[src/rtl/uart_tx_arbiter_pkg.sv]
// Shared UART definitions: arbiter state encoding, default character format and
// line-rate constants reused by the transmitter, plus the round-robin wrap helper.
package uart_tx_arbiter_pkg;

    typedef enum logic [1:0] {
        ST_IDLE  = 2'd0,
        ST_SEND  = 2'd1,
        ST_START = 2'd2,
        ST_WAIT  = 2'd3
    } uart_state_t;

    localparam int UART_D_BITS       = 8;
    localparam int UART_CLK_HZ       = 100_000_000;
    localparam int UART_BAUD         = 921_600;
    localparam int UART_CLKS_PER_BIT = (UART_CLK_HZ + (UART_BAUD / 2)) / UART_BAUD;

    // Next pointer after index idx, wrapping explicitly so non-power-of-2 counts work.
    function automatic int unsigned rr_next(input int unsigned idx, input int unsigned n);
        if ((idx + 32'd1) >= n) begin
            return 32'd0;
        end else begin
            return idx + 32'd1;
        end
    endfunction

endpackage

[src/rtl/uart_tx_arbiter_rr_pick.sv]
// Combinational round-robin first-one finder: scans req starting at ptr
// (ptr itself first) and wraps, returning the winner as one-hot and index.
module rr_pick #(
    parameter int N_REQ = 4,
    parameter int PW    = 2
) (
    input  logic [N_REQ-1:0] req,
    input  logic [PW-1:0]    ptr,
    output logic [N_REQ-1:0] onehot,
    output logic [PW-1:0]    idx,
    output logic             any
);

    logic [PW:0] cand_s;

    // Priority scan from ptr upward with modulo-N_REQ wrap.
    always_comb begin
        onehot = '0;
        idx    = '0;
        any    = 1'b0;
        cand_s = '0;
        for (int i = 0; i < N_REQ; i++) begin
            cand_s = {1'b0, ptr} + (PW+1)'(i);
            if (cand_s >= (PW+1)'(N_REQ)) begin
                cand_s = cand_s - (PW+1)'(N_REQ);
            end else begin
                cand_s = cand_s;
            end
            if (!any && req[cand_s[PW-1:0]]) begin
                onehot[cand_s[PW-1:0]] = 1'b1;
                idx                    = cand_s[PW-1:0];
                any                    = 1'b1;
            end else begin
                any = any;
            end
        end
    end

endmodule

[src/rtl/uart_tx_arbiter.sv]
// Packet-locked round-robin arbiter feeding one UART transmitter, one byte at a
// time, with a watchdog that aborts a stalled packet in SEND or WAIT.
module uart_tx_arbiter
    import uart_tx_arbiter_pkg::*;
#(
    parameter int N_REQ          = 4,
    parameter int D_BITS         = UART_D_BITS,
    parameter int TIMEOUT_CYCLES = 4096
) (
    input  logic                      i_clk,
    input  logic                      reset,
    input  logic [N_REQ-1:0]          i_req_valid,
    input  logic [N_REQ*D_BITS-1:0]   i_req_data,
    input  logic [N_REQ-1:0]          i_req_last,
    output logic [N_REQ-1:0]          o_req_ready,
    output logic [N_REQ-1:0]          o_grant,
    output logic                      o_busy,
    output logic                      o_timeout,
    output logic [D_BITS-1:0]         o_tx_data,
    output logic                      o_tx_enable,
    input  logic                      i_tx_rdy,
    input  logic                      i_tx_done
);

    localparam int PW = (N_REQ > 1) ? $clog2(N_REQ) : 1;
    localparam int CW = $clog2(TIMEOUT_CYCLES);
    localparam logic [CW-1:0] CNT_LAST = CW'(TIMEOUT_CYCLES - 1);

    uart_state_t       state_r, state_nx_s;
    logic [PW-1:0]     rr_ptr_r, gidx_r, pick_idx_s;
    logic [N_REQ-1:0]  grant_r, pick_onehot_s;
    logic              pick_any_s;
    logic [CW-1:0]     cnt_r;
    logic              last_r, tx_enable_r, busy_r, timeout_r;
    logic [D_BITS-1:0] tx_data_r;
    logic              pop_s, done_s, expire_s;

    rr_pick #(
        .N_REQ (N_REQ),
        .PW    (PW)
    ) u_rr_pick (
        .req    (i_req_valid),
        .ptr    (rr_ptr_r),
        .onehot (pick_onehot_s),
        .idx    (pick_idx_s),
        .any    (pick_any_s)
    );

    // Next-state decode; a completing i_tx_done takes priority over the watchdog.
    always_comb begin
        state_nx_s = state_r;
        pop_s      = 1'b0;
        done_s     = 1'b0;
        expire_s   = 1'b0;
        case (state_r)
            ST_IDLE: begin
                if (pick_any_s) begin
                    state_nx_s = ST_SEND;
                end else begin
                    state_nx_s = ST_IDLE;
                end
            end
            ST_SEND: begin
                if (i_req_valid[gidx_r] && i_tx_rdy) begin
                    pop_s      = 1'b1;
                    state_nx_s = ST_START;
                end else if (cnt_r == CNT_LAST) begin
                    expire_s   = 1'b1;
                    state_nx_s = ST_IDLE;
                end else begin
                    state_nx_s = ST_SEND;
                end
            end
            ST_START: begin
                state_nx_s = ST_WAIT;
            end
            ST_WAIT: begin
                if (i_tx_done) begin
                    done_s     = 1'b1;
                    state_nx_s = last_r ? ST_IDLE : ST_SEND;
                end else if (cnt_r == CNT_LAST) begin
                    expire_s   = 1'b1;
                    state_nx_s = ST_IDLE;
                end else begin
                    state_nx_s = ST_WAIT;
                end
            end
            default: begin
                state_nx_s = ST_IDLE;
            end
        endcase
    end

    // Pop strobe is combinational so the byte leaves the producer in the SEND cycle.
    always_comb begin
        if (pop_s) begin
            o_req_ready = grant_r;
        end else begin
            o_req_ready = '0;
        end
    end

    // State, watchdog and transmitter-side registers.
    always_ff @(posedge i_clk or negedge reset) begin
        if (!reset) begin
            state_r     <= ST_IDLE;
            cnt_r       <= '0;
            busy_r      <= 1'b0;
            tx_enable_r <= 1'b0;
            timeout_r   <= 1'b0;
            tx_data_r   <= '0;
            last_r      <= 1'b0;
        end else begin
            state_r     <= state_nx_s;
            busy_r      <= (state_nx_s != ST_IDLE);
            tx_enable_r <= pop_s;
            timeout_r   <= expire_s;
            if (state_nx_s != state_r) begin
                cnt_r <= '0;
            end else if ((state_r == ST_SEND) || (state_r == ST_WAIT)) begin
                cnt_r <= cnt_r + CW'(1);
            end else begin
                cnt_r <= '0;
            end
            if (pop_s) begin
                tx_data_r <= i_req_data[gidx_r*D_BITS +: D_BITS];
                last_r    <= i_req_last[gidx_r];
            end else begin
                tx_data_r <= tx_data_r;
                last_r    <= last_r;
            end
        end
    end

    // Grant ownership and rotation; the pointer advances past the owner on every release.
    always_ff @(posedge i_clk or negedge reset) begin
        if (!reset) begin
            grant_r  <= '0;
            gidx_r   <= '0;
            rr_ptr_r <= '0;
        end else begin
            if ((state_r == ST_IDLE) && pick_any_s) begin
                grant_r <= pick_onehot_s;
                gidx_r  <= pick_idx_s;
            end else if ((done_s && last_r) || expire_s) begin
                grant_r  <= '0;
                rr_ptr_r <= PW'(rr_next(32'(gidx_r), 32'(N_REQ)));
            end else begin
                grant_r  <= grant_r;
                rr_ptr_r <= rr_ptr_r;
            end
        end
    end

    assign o_grant     = grant_r;
    assign o_busy      = busy_r;
    assign o_timeout   = timeout_r;
    assign o_tx_data   = tx_data_r;
    assign o_tx_enable = tx_enable_r;

endmodule

[config.mk]
export PLATFORM = ihp-sg13g2
export DESIGN_NAME = uart_tx_arbiter
export DESIGN_NICKNAME = d
export VERILOG_FILES = /design/src/rtl/uart_tx_arbiter_pkg.sv /design/src/rtl/uart_tx_arbiter_rr_pick.sv /design/src/rtl/uart_tx_arbiter.sv
export SDC_FILE = /design/constraint.sdc
export NUM_CORES = 1
export LEC_CHECK = 0
export BUFFER_PORTS_ARGS = -buffer_cell sg13g2_buf_4
export CAP_MARGIN = 30
export CORE_MARGIN = 20
export CORE_UTILIZATION = 43
export DETAILED_ROUTE_END_ITERATION = 8
export PLACE_DENSITY = 0.7
export SYNTH_ARGS = -nofsm -noshare
export SYNTH_HDL_FRONTEND = slang
export SYNTH_SLANG_ARGS = --single-unit
[constraint.sdc]
create_clock -name i_clk -period 2.5 [get_ports i_clk]
set_input_delay 0.125 -clock i_clk [delete_from_list [all_inputs] [get_ports i_clk]]
set_output_delay 0.125 -clock i_clk [all_outputs]
set_load 0.01 [all_outputs]
[ihp-sg13g2_excerpts/config.mk]
# Some lines of ihp-sg13g2/config.mk
# A value set with ?= is a default, which the design's own settings replace.
export DONT_USE_CELLS += \
sg13g2_lgcp_1 \
sg13g2_sighold \
sg13g2_slgcp_1 \
sg13g2_dfrbp_2
export IO_PLACER_V ?= Metal2
export IO_PLACER_H ?= Metal3
export CORE_MARGIN ?= 17.5
export PLACE_DENSITY ?= 0.65
export MIN_ROUTING_LAYER    ?= Metal2
export MAX_ROUTING_LAYER    ?= Metal5
[ihp-sg13g2_excerpts/tech.lef]
# Some lines of ihp-sg13g2/lef/sg13g2_tech.lef
LAYER Metal2
  TYPE ROUTING ;
  DIRECTION VERTICAL ;
  PITCH 0.48 ;
  WIDTH 0.20 ;
END Metal2
LAYER Metal3
  TYPE ROUTING ;
  DIRECTION HORIZONTAL ;
  PITCH 0.42 ;
  WIDTH 0.20 ;
END Metal3
LAYER Metal4
  TYPE ROUTING ;
  DIRECTION VERTICAL ;
  PITCH 0.48 ;
  WIDTH 0.20 ;
END Metal4
LAYER Metal5
  TYPE ROUTING ;
  DIRECTION HORIZONTAL ;
  PITCH 0.42 ;
  WIDTH 0.20 ;
END Metal5
# Some lines of ihp-sg13g2/lef/sg13g2_stdcell.lef
SITE CoreSite
  CLASS CORE ;
  SIZE 0.48 BY 3.78 ;
END CoreSite
[ihp-sg13g2_excerpts/setRC.tcl]
# Some lines of ihp-sg13g2/setRC.tcl
# Resistance in kohm and capacitance in pF, per um of wire. Final timing uses extracted values instead.
set_layer_rc -layer Metal2 -resistance 2.53519E-03 -capacitance 1.69121E-04
set_layer_rc -layer Metal3 -resistance 1.54329E-03 -capacitance 1.82832E-04
set_layer_rc -layer Metal4 -resistance 6.31424E-04 -capacitance 1.66454E-04
set_layer_rc -layer Metal5 -resistance 6.84051E-04 -capacitance 8.57431E-05
set_wire_rc -signal -resistance 2.07259E-03 -capacitance 1.73072E-04
set_wire_rc -clock -resistance 2.48603E-03 -capacitance 1.44812E-04
[ihp-sg13g2_excerpts/cells.lib]
/* Parts of the Liberty data used for synthesis and timing (excerpt, values as in the source). It
   holds, for a selection of cell families, the type with the most total area after synthesis (run
   1). Some cells of the worst setup path after synthesis (run 1) are included. Some of that path's
   arcs have their delay table, with only the index points near the path's slews and loads. Further
   tables are examples, with their first few index points only. Other cells, attributes and tables
   are omitted. */
/* ihp-sg13g2/lib/sg13g2_stdcell_typ_1p20V_25C.lib */
library (sg13g2_stdcell_typ_1p20V_25C) {
  delay_model : table_lookup;
  capacitive_load_unit (1,pf);
  leakage_power_unit : "1pW";
  time_unit : "1ns";
  voltage_unit : "1V";
  input_threshold_pct_fall : 50;
  input_threshold_pct_rise : 50;
  nom_temperature : 25;
  nom_voltage : 1.2;
  output_threshold_pct_fall : 50;
  output_threshold_pct_rise : 50;
  slew_lower_threshold_pct_fall : 20;
  slew_lower_threshold_pct_rise : 20;
  slew_upper_threshold_pct_fall : 80;
  slew_upper_threshold_pct_rise : 80;
  operating_conditions (sg13g2_stdcell_typ_1p20V_25C) {
    process : 1;
    temperature : 25;
    voltage : 1.2;
  }
  power_lut_template (POWER_7x7ds1) {
    variable_1 : input_transition_time;
    variable_2 : total_output_net_capacitance;
  }
  lu_table_template (TIMING_DELAY_7x7ds1) {
    variable_1 : input_net_transition;
    variable_2 : total_output_net_capacitance;
  }
  power_lut_template (passive_POWER_7x1ds1) {
    variable_1 : input_transition_time;
  }
  cell (sg13g2_a21oi_2) {
    area : 14.5152;
    pin (Y) {
      direction : "output";
      function : "!((A1*A2)+B1)";
      timing () {
        related_pin : "A1";
        timing_sense : negative_unate;
        timing_type : combinational;
        cell_rise (TIMING_DELAY_7x7ds1) {
          index_1 ("0.0966, 0.174");
          index_2 ("0.001, 0.0468, 0.078");
          values ( \
            "0.0672979, 0.210893, 0.301835", \
            "0.0802396, 0.238021, 0.330107" \
          );
        }
      }
    }
    pin (A1) {
      direction : "input";
      capacitance : 0.00581304;
    }
    pin (A2) {
      direction : "input";
      capacitance : 0.00608028;
    }
    pin (B1) {
      direction : "input";
      capacitance : 0.00564011;
    }
  }
  cell (sg13g2_dfrbpq_1) {
    area : 48.9888;
    cell_leakage_power : 510.516;
    pin (Q) {
      direction : "output";
      function : "IQ";
      timing () {
        related_pin : "CLK";
        timing_sense : non_unate;
        timing_type : rising_edge;
        cell_rise (TIMING_DELAY_7x7ds1) {
          index_1 ("0.0186, 0.0966, 0.174");
          index_2 ("0.001, 0.0234, 0.039");
          values ( \
            "0.156312, 0.221556, 0.264872", \
            "0.193883, 0.259702, 0.303134", \
            "0.219552, 0.28525, 0.328671" \
          );
        }
      }
    }
    pin (CLK) {
      direction : "input";
      capacitance : 0.00276968;
      internal_power () {
        rise_power (passive_POWER_7x1ds1) {
          index_1 ("0.0186, 0.0966, 0.174");
          values ( \
            "0.0110468, 0.0106605, 0.0106869" \
          );
        }
      }
    }
    pin (D) {
      direction : "input";
      capacitance : 0.00141962;
    }
    pin (RESET_B) {
      direction : "input";
      capacitance : 0.00508666;
    }
    ff (IQ,IQN) {
      clear : "RESET_B'";
      clocked_on : "CLK";
      next_state : "D";
    }
  }
  cell (sg13g2_mux4_1) {
    area : 38.1024;
    cell_leakage_power : 464.975;
    pin (X) {
      direction : "output";
      function : "(A0*(!S0*!S1))+(A1*(S0*!S1))+(A2*(!S0*S1))+(A3*(S0*S1))";
      internal_power () {
        related_pin : "S1";
        rise_power (POWER_7x7ds1) {
          index_1 ("0.0186, 0.0966");
          index_2 ("0.001, 0.0234, 0.039");
          values ( \
            "0.00743647, 0.00773567, 0.00778137", \
            "0.00772987, 0.00809227, 0.00811607" \
          );
        }
      }
    }
    pin (A0) {
      direction : "input";
      capacitance : 0.0027824;
    }
    pin (A1) {
      direction : "input";
      capacitance : 0.00275974;
    }
    pin (A2) {
      direction : "input";
      capacitance : 0.00278105;
    }
    pin (A3) {
      direction : "input";
      capacitance : 0.00284281;
    }
    pin (S0) {
      direction : "input";
      capacitance : 0.00824878;
    }
    pin (S1) {
      direction : "input";
      capacitance : 0.00501805;
    }
  }
  cell (sg13g2_nand2_1) {
    area : 7.2576;
    cell_leakage_power : 81.2456;
    pin (Y) {
      direction : "output";
      function : "!(A*B)";
    }
    pin (A) {
      direction : "input";
      capacitance : 0.00288593;
    }
    pin (B) {
      direction : "input";
      capacitance : 0.00297812;
    }
  }
  cell (sg13g2_nand3_1) {
    area : 9.072;
    pin (Y) {
      direction : "output";
      function : "!(A*B*C)";
      timing () {
        related_pin : "C";
        timing_sense : negative_unate;
        timing_type : combinational;
        cell_fall (TIMING_DELAY_7x7ds1) {
          index_1 ("0.0966, 0.174, 0.3294");
          index_2 ("0.001, 0.0234");
          values ( \
            "0.0828929, 0.223763", \
            "0.099889, 0.250183", \
            "0.123249, 0.295429" \
          );
        }
      }
    }
    pin (A) {
      direction : "input";
      capacitance : 0.00287977;
    }
    pin (B) {
      direction : "input";
      capacitance : 0.00300949;
    }
    pin (C) {
      direction : "input";
      capacitance : 0.00297917;
    }
  }
  cell (sg13g2_nor4_2) {
    area : 21.7728;
    pin (Y) {
      direction : "output";
      function : "!(A+B+C+D)";
      timing () {
        related_pin : "B";
        timing_sense : negative_unate;
        timing_type : combinational;
        cell_rise (TIMING_DELAY_7x7ds1) {
          index_1 ("0.174, 0.3294");
          index_2 ("0.001, 0.0468");
          values ( \
            "0.148284, 0.429142", \
            "0.171035, 0.469407" \
          );
        }
      }
    }
    pin (A) {
      direction : "input";
      capacitance : 0.00575888;
    }
    pin (B) {
      direction : "input";
      capacitance : 0.00571716;
    }
    pin (C) {
      direction : "input";
      capacitance : 0.00567206;
    }
    pin (D) {
      direction : "input";
      capacitance : 0.00553397;
    }
  }
  cell (sg13g2_xor2_1) {
    area : 14.5152;
    cell_leakage_power : 184.817;
    pin (X) {
      direction : "output";
      function : "(A^B)";
    }
    pin (A) {
      direction : "input";
      capacitance : 0.00574527;
    }
    pin (B) {
      direction : "input";
      capacitance : 0.00513561;
    }
  }
}
The excerpt's cells in the synthesized netlist (run 1)
{"cell_type": "dfrbpq_1", "count": 34, "area_um2": 1665.6}
{"cell_type": "mux4_1", "count": 9, "area_um2": 342.9}
{"cell_type": "xor2_1", "count": 8, "area_um2": 116.1}
{"cell_type": "nand2_1", "count": 15, "area_um2": 108.9}
{"cell_type": "nand3_1", "count": 6, "area_um2": 54.4}
{"cell_type": "nor4_2", "count": 1, "area_um2": 21.8}
{"cell_type": "a21oi_2", "count": 1, "area_um2": 14.5}
{"cell_type": "other types (24)", "count": 107, "area_um2": 1166.5}
{"cell_type": "total", "count": 181, "area_um2": 3490.8}

Worst setup path after synthesis (run 1), arc by arc
OpenSTA, ideal clock, no wires.
{"block": "synth_path_start", "kind": "register to register", "launch_clk_at_ns": 0.0000}
{"cell_type": "dfrbpq_1", "arc": "CLK->Q", "edge_in_out": "rise->rise", "in_slew_ns": 0.0000, "fanout": 5, "load_pF": 0.0170, "arc_delay_ns": 0.1937}
{"cell_type": "nand4_1", "arc": "B->Y", "edge_in_out": "rise->fall", "in_slew_ns": 0.0784, "fanout": 3, "load_pF": 0.0146, "arc_delay_ns": 0.2016}
{"cell_type": "nor4_2", "arc": "B->Y", "edge_in_out": "fall->rise", "in_slew_ns": 0.1964, "fanout": 1, "load_pF": 0.0031, "arc_delay_ns": 0.1646}
{"cell_type": "nand3_1", "arc": "C->Y", "edge_in_out": "rise->fall", "in_slew_ns": 0.1066, "fanout": 2, "load_pF": 0.0087, "arc_delay_ns": 0.1340}
{"cell_type": "a21oi_2", "arc": "A1->Y", "edge_in_out": "fall->rise", "in_slew_ns": 0.0997, "fanout": 6, "load_pF": 0.0231, "arc_delay_ns": 0.1373}
{"cell_type": "mux2_1", "arc": "S->X", "edge_in_out": "rise->fall", "in_slew_ns": 0.1220, "fanout": 1, "load_pF": 0.0014, "arc_delay_ns": 0.1802}
{"block": "synth_capture", "arrival_ns": 1.0115, "required_time_ns": 2.3780, "path_slack_ns": 1.3665}

==> results of run 1 <==
==> cells in the mapped netlist <==
master	n
dfrbpq_1	34
nand2_1	15
nor2_1	15
mux2_1	13
a21oi_1	9
mux4_1	9
o21ai_1	9
xor2_1	8
and2_1	7
inv_1	7
nand4_1	7
buf_4	6
nand3_1	6
nand2b_1	5
nor3_1	4
xnor2_1	4
a22oi_1	3
a21o_1	2
and3_1	2
buf_1	2
buf_2	2
mux2_2	2
nor2b_1	2
a21oi_2	1
a221oi_1	1
and4_1	1
nor3_2	1
nor4_1	1
nor4_2	1
or2_1	1
or4_1	1
==> layout by cell type, fill, tap and decap left out, types with 2 or more instances in the layout <==
cell type / n
a21o_1: 2
a21oi_1: 9
a22oi_1: 3
and2_1: 7
and3_1: 2
buf_1: 14
buf_4: 71
dfrbpq_1: 34
inv_1: 13
mux2_1: 13
mux2_2: 2
mux4_1: 9
nand2_1: 15
nand2b_1: 5
nand3_1: 6
nand4_1: 7
nor2_1: 15
nor2b_1: 2
nor3_1: 4
o21ai_1: 9
xnor2_1: 4
xor2_1: 8
==> worst paths after layout <==
path                                 to  slack (ns)  cells after the start
max                        o_tx_data[2]        1.09                      6
min                        o_tx_data[4]        0.07                      1
max reg2reg                o_tx_data[2]        1.09                      6
min reg2reg                  o_grant[2]        0.31                      2
max in group asynchronous        o_busy        1.67                      4
min in group i_clk           o_grant[2]        0.10                      3
==> where the power goes <==
group / total (mW) / switching [mW] / internal [mW]
logic: 0.719 / 0.292 / 0.427
clock network: 0.275 / 0.136 / 0.139
registers: 1.06 / 0.0922 / 0.966
==> routing by layer <==
layer / wire, um / GRT usage / share of wire / up-vias
Metal2: 3570 / 0.142 / 0.50 / 696
Metal3: 3560 / 0.106 / 0.50 / 4
Metal1: - / - / - / 840
Metal5: 0 / 0 / 0 / -
Metal4: 31 / 0.00111 / 0.0043 / 0
==> kinds of logic after synthesis <==
group / count (synthesis)
AND/OR/NAND/NOR: 69
AO/OA/AOI/OAI: 25
flip-flops: 34
buffers and inverters: 17
multiplexers: 24
XOR/XNOR: 12
==> through the flow <==
stage	cells	hold slack, ns
2_1_floorplan	181	0.222
3_3_place_gp	247	0.298
3_5_place_dp	247	0.298
4_1_cts	262	0.0615
5_1_grt	262	0.0488
6_report	262	0.0723
==> flip-flops by register name, indices dropped and copies added (netlist names) <==
signal,flops
o_busy,1
o_tx_data,8
rr_ptr_r,2
cnt_r,12
o_timeout,1
gidx_r,2
state_r,2
last_r,1
o_grant,4
o_tx_enable,1
==> layout make-up <==
type	instances	area, sq um
fill	411	3270
multi-input combinational	130	1670
sequential	34	1670
timing repair buffer	76	1000
clock buffer	9	131
inverter	7	38.1
clock inverter	6	32.7
==> results.yml, run 1 <==
global_route:
  antenna_found_initial: 0
  track_usage: 0.0612
  grt_max_degree: 9
  overflow: 0
  grt_pass1_vias: 1720
  grt_first_pass_wirelength_um: 11300
timing:
  slew_viol_final: 0
  maxSlewHeadroom: 0.842
  fin_crit_ns: 1.41
  worst_slack_ns: 1.09
  setup_violations: 0
  min_period_over_period: 0.565
  worstMarginPinSlew_ns: 0.396
  skew_ns: 0.00624
  drv_fanout: 0
  rsz0062_at_grt: "false"
  fmax_ghz: 0.708
  setup_tns_ns: 0
  finalHoldViolCount: 0
synthesis:
  ys_top_cells_by_area: "dfrbpq_1 48%, mux4_1 9.8%, mux2_1 6.8%"
  synth_comb_area_leader: "simple AND/OR/NAND/NOR gates"
  synthXorXnorAreaFrac: 0.0499
  syn_nets: 225
  synth_compound_area_frac: 0.0717
  yosysSeqAreaShare: 0.477
  ys_types: 31
  synthMuxAreaShare: 0.177
  synthCells: 181
  synth-simple-area-share: 0.179
  synth.avg_cell_area_sq_um: 19.3
  ys_ff_latch: 34
  synth_warnings: 1
  synth_top_area_frac: 0.477
  synth_area_leader_cell: "dfrbpq_1"
  syn_area_sq_mm: 0.00349
clocking:
  cts-root-buf: "buf_4"
  h-tree-depth: 3
  tritoncts: "done"
  ctsResizeCount: 0
  cts.path.max_buffers: 2
  clk_pin_slew_worst_paths_ns: 0.04
  clock_latency_ns: 0.22
  holdBufCountCts: 0
  cts_buffers: 9
  postCtsSetupBuffers: 0
  clock-sinks: 34
setup_path:
  crit_path_end_kind: "flip-flop"
  cp-start-kind: "flip-flop"
  rr_startpoint: "gidx_r[1]"
  cp_max_fo: 8
  worstSetupPathType: "reg2reg"
  required_ns: 2.60
  crit_chain: "mux2_2, mux2_1, and3_1, buf_1, buf_1, mux2_1"
  crit_path_top_delay_cell: "dfrbpq_1"
  critical_path_arrival_ns: 1.52
  crit_start: "gidx_r[1]"
  path_delay_family: "multiplexers"
  cp.buffers_inverters: 2
  cpPeakStageDelay_ns: 0.24
place:
  port_buffers: 62
  routabilityCongestion: 0.598
  dpl_cell_area_sq_mm: 0.00437
  hpwl_um: 5720
  dp_worst_setup_slack_ns: 1.08
floorplan:
  dieArea_sq_mm: 0.0169
  ios: 63
  tap_cells: 0
  die_w_um: 130
  design.core.area_sq_mm: 0.00780
  rows: 23
  die_h_um: 130
  floorplan.initialDensity: 0.447
finish:
  area_growth_syn_to_layout_pct: 29.9
  post-route-util: 0.581
  insertedDiodeCount: 0
  final_cell_area_sq_mm: 0.00454
  drive_above_1_share: 0.290
  fin_nets: 302
detailed_routing:
  first_pass_iters: 4
  drt-total-wl_um: 7160
  drc: 0
  post_drt_wl_per_cell_um: 27.3
  drtIter0Drc: 52
  dr_total_vias: 1540
  detail-route-antenna-nets: 0
  via_per_inst: 5.88
job:
  drv_cap: 0
min_path:
  hold_class: "in2async"
power:
  peakVddDrop_v: 0.00449
  leakagePower_nw: 236
  total_power_mw: 2.05
  p_per_area_mw_per_mm2: 452
outcome:
  status: "completed"
No activity file was read; power rests on OpenSTA's default activity.
==> inputs of run 2 (changes only) <==
==> constraint.sdc (replaced) <==
create_clock -name i_clk -period 1.4 [get_ports i_clk]
set_input_delay 0.07 -clock i_clk [delete_from_list [all_inputs] [get_ports i_clk]]
set_output_delay 0.07 -clock i_clk [all_outputs]
set_load 0.01 [all_outputs]
==> run 2 against run 1 <==
First-iteration DRC count increased by 25%; flip-flop and latch count unchanged; utilization increased by 0.51 points; die area unchanged; non-clock buffer count increased by 4; wire length decreased by 1.7%; cell area increased by 0.88%; sequential share of layout area decreased by 0.24 points; power increased by 79%; clock skew increased by 0.0016 ns; critical endpoint is now rr_ptr_r[0]; largest power group unchanged; highest routed layer unchanged.
==> results.yml, run 2 (same netlist as run 1, synthesis figures left out) <==
outcome:
  status: "completed"
floorplan:
  dieArea_sq_mm: 0.0169
  floorplan.initialDensity: 0.447
  tap_cells: 0
  rows: 23
  die_w_um: 130
  ios: 63
  design.core.area_sq_mm: 0.00780
  die_h_um: 130
setup_path:
  r2r_slack_ns: 0.10
  crit_path_end_kind: "flip-flop"
  critical_path_arrival_ns: 1.41
  worstSetupPathType: "reg2reg"
  reg2reg_depth: 5
  required_ns: 1.51
  rr_startpoint: "cnt_r[5]"
  cp-start-kind: "flip-flop"
  cp_max_fo: 6
  r2r_end: "rr_ptr_r[0]"
place:
  routabilityCongestion: 0.602
  port_buffers: 62
  dp_worst_setup_slack_ns: 0.105
  hpwl_um: 5760
  placed_cells: 248
power:
  peakVddDrop_v: 0.00624
  p_int_mw: 2.76
  pwr-share-comb: 0.350
  total_power_mw: 3.67
  p_seq_frac: 0.519
  p_switching_mw: 0.913
  p_per_area_mw_per_mm2: 802
  clockPowerShare: 0.131
  swShare: 0.249
  leakagePower_nw: 237
min_path:
  hold_start: "i_req_valid[2]"
  min_path_cells: 3
  hold_class: "in2reg"
  min_to: "o_grant[2]"
finish:
  insertedDiodeCount: 0
  fin_nets: 306
  regMostFlops: "cnt_r"
  seq_area_sq_mm: 0.00167
  mostFrequentLayoutCell: "buf_4"
  drive_above_1_share: 0.312
  layout_common_cells: "71 x buf_4, 32 x dfrbpq_1, 15 x nand2_1, 15 x nor2_1, 14 x buf_1"
  largest_register_ffs: 12
  area_growth_syn_to_layout_pct: 31.1
  n_fill_cell: 408
  multiInputGateArea_sq_mm: 0.00167
  finalNonFillerCells: 266
detailed_routing:
  first_pass_iters: 4
  via_per_inst: 5.82
  post_drt_wl_per_cell_um: 26.5
  dr_total_vias: 1548
  wl_metal3_um: 3600
  drt-total-wl_um: 7040
  drtIter0Drc: 65
  drc: 0
  dr_wl_metal4_um: 52
  wl_metal2_um: 3380
  detail-route-antenna-nets: 0
timing:
  skew_ns: 0.00783
  maxSlewHeadroom: 0.864
  slew_viol_final: 0
  drv_fanout: 0
  setup_tns_ns: 0
  rsz0062_at_grt: "false"
  fin_crit_ns: 1.30
  worst_slack_ns: 0.102
  setup_violations: 0
  timing.hold.ws_ns: 0.0448
  worstMarginPinSlew_ns: 0.342
  finalHoldViolCount: 0
  min_period_over_period: 0.927
  fmax_ghz: 0.770
clocking:
  holdBufCountCts: 0
  cts-root-buf: "buf_4"
  clock-sinks: 34
  cts_buffers: 9
  clock_latency_ns: 0.23
  h-tree-depth: 3
  tritoncts: "done"
  cts.path.max_buffers: 2
  clk_pin_slew_worst_paths_ns: 0.04
global_route:
  overflow: 0
  grt_max_degree: 9
  antenna_found_initial: 0
  grt_first_pass_wirelength_um: 10900
  grt_pass1_vias: 1660
  track_usage: 0.0589
job:
  drv_cap: 0
[run 2: changes by cell type in the layout (fill, tap and decap cells not counted)]
cell	change
and3_1	-1
dfrbpq_1	-2
dfrbpq_2	+2
buf_2	+4
and3_2	+1
[run 2: area by class of cell]
class / count / area share
Inverter: 7 / 0.00833
Clock inverter: 6 / 0.00714
Timing Repair Buffer: 80 / 0.227
Sequential cell: 34 / 0.365
Multi-Input combinational cell: 130 / 0.364
Clock buffer: 9 / 0.0285
[run 2: timing repair]
action / CTS / global route
gates resized for setup: 0 / 3
setup buffers: 0 / 3
setup endpoints to repair: 0 / 4
[run 2: per-stage QoR]
stage          area (sq um)   util
2_1_floorplan          3490      -
3_3_place_gp           4380  0.562
3_5_place_dp           4380  0.562
4_1_cts                4550  0.583
5_1_grt                4580  0.586
6_report               4580  0.586
[run 2: worst max-delay path, stage by stage, from the launching register on]
cell,delay [ns]
dfrbpq_1,0.22
nand4_1,0.26
nor4_2,0.18
nand3_1,0.16
a21oi_2,0.17
mux2_1,0.19
[run 2: routing by layer]
layer   vias to the layer above  GRT usage  share of wire
Metal5                        -          0              0
Metal4                        0          0         0.0074
Metal3                       13      0.106           0.51
Metal2                      687      0.132           0.48
Metal1                      848          -              -
[run 2: power groups by stage]
| stage | registers, mW | clock network [mW] | logic [mW] |
|---|---|---|---|
| CTS | 1.91 | 0.491 | 1.29 |
| global route | 1.94 | 0.528 | 1.40 |
| finish | 1.90 | 0.480 | 1.29 |
| global placement | 1.91 | 0 | 1.28 |
| detailed placement | 1.91 | 0 | 1.29 |
| floorplan | 1.87 | 0 | 0.885 |
[run 2: how the worst max path moves through the flow]
stage | startpoint | to | slack (ns) | depth (start not counted)
after floorplan | cnt_r[1] | rr_ptr_r[0] | 0.27 | 5
after global placement | cnt_r[0] | rr_ptr_r[1] | 0.14 | 5
after detailed placement | cnt_r[0] | rr_ptr_r[1] | 0.10 | 5
after CTS | gidx_r[1] | o_req_ready[1] | 0.02 | 6
after global routing | cnt_r[4] | rr_ptr_r[0] | 0.0007 | 5
final | cnt_r[5] | rr_ptr_r[0] | 0.10 | 5
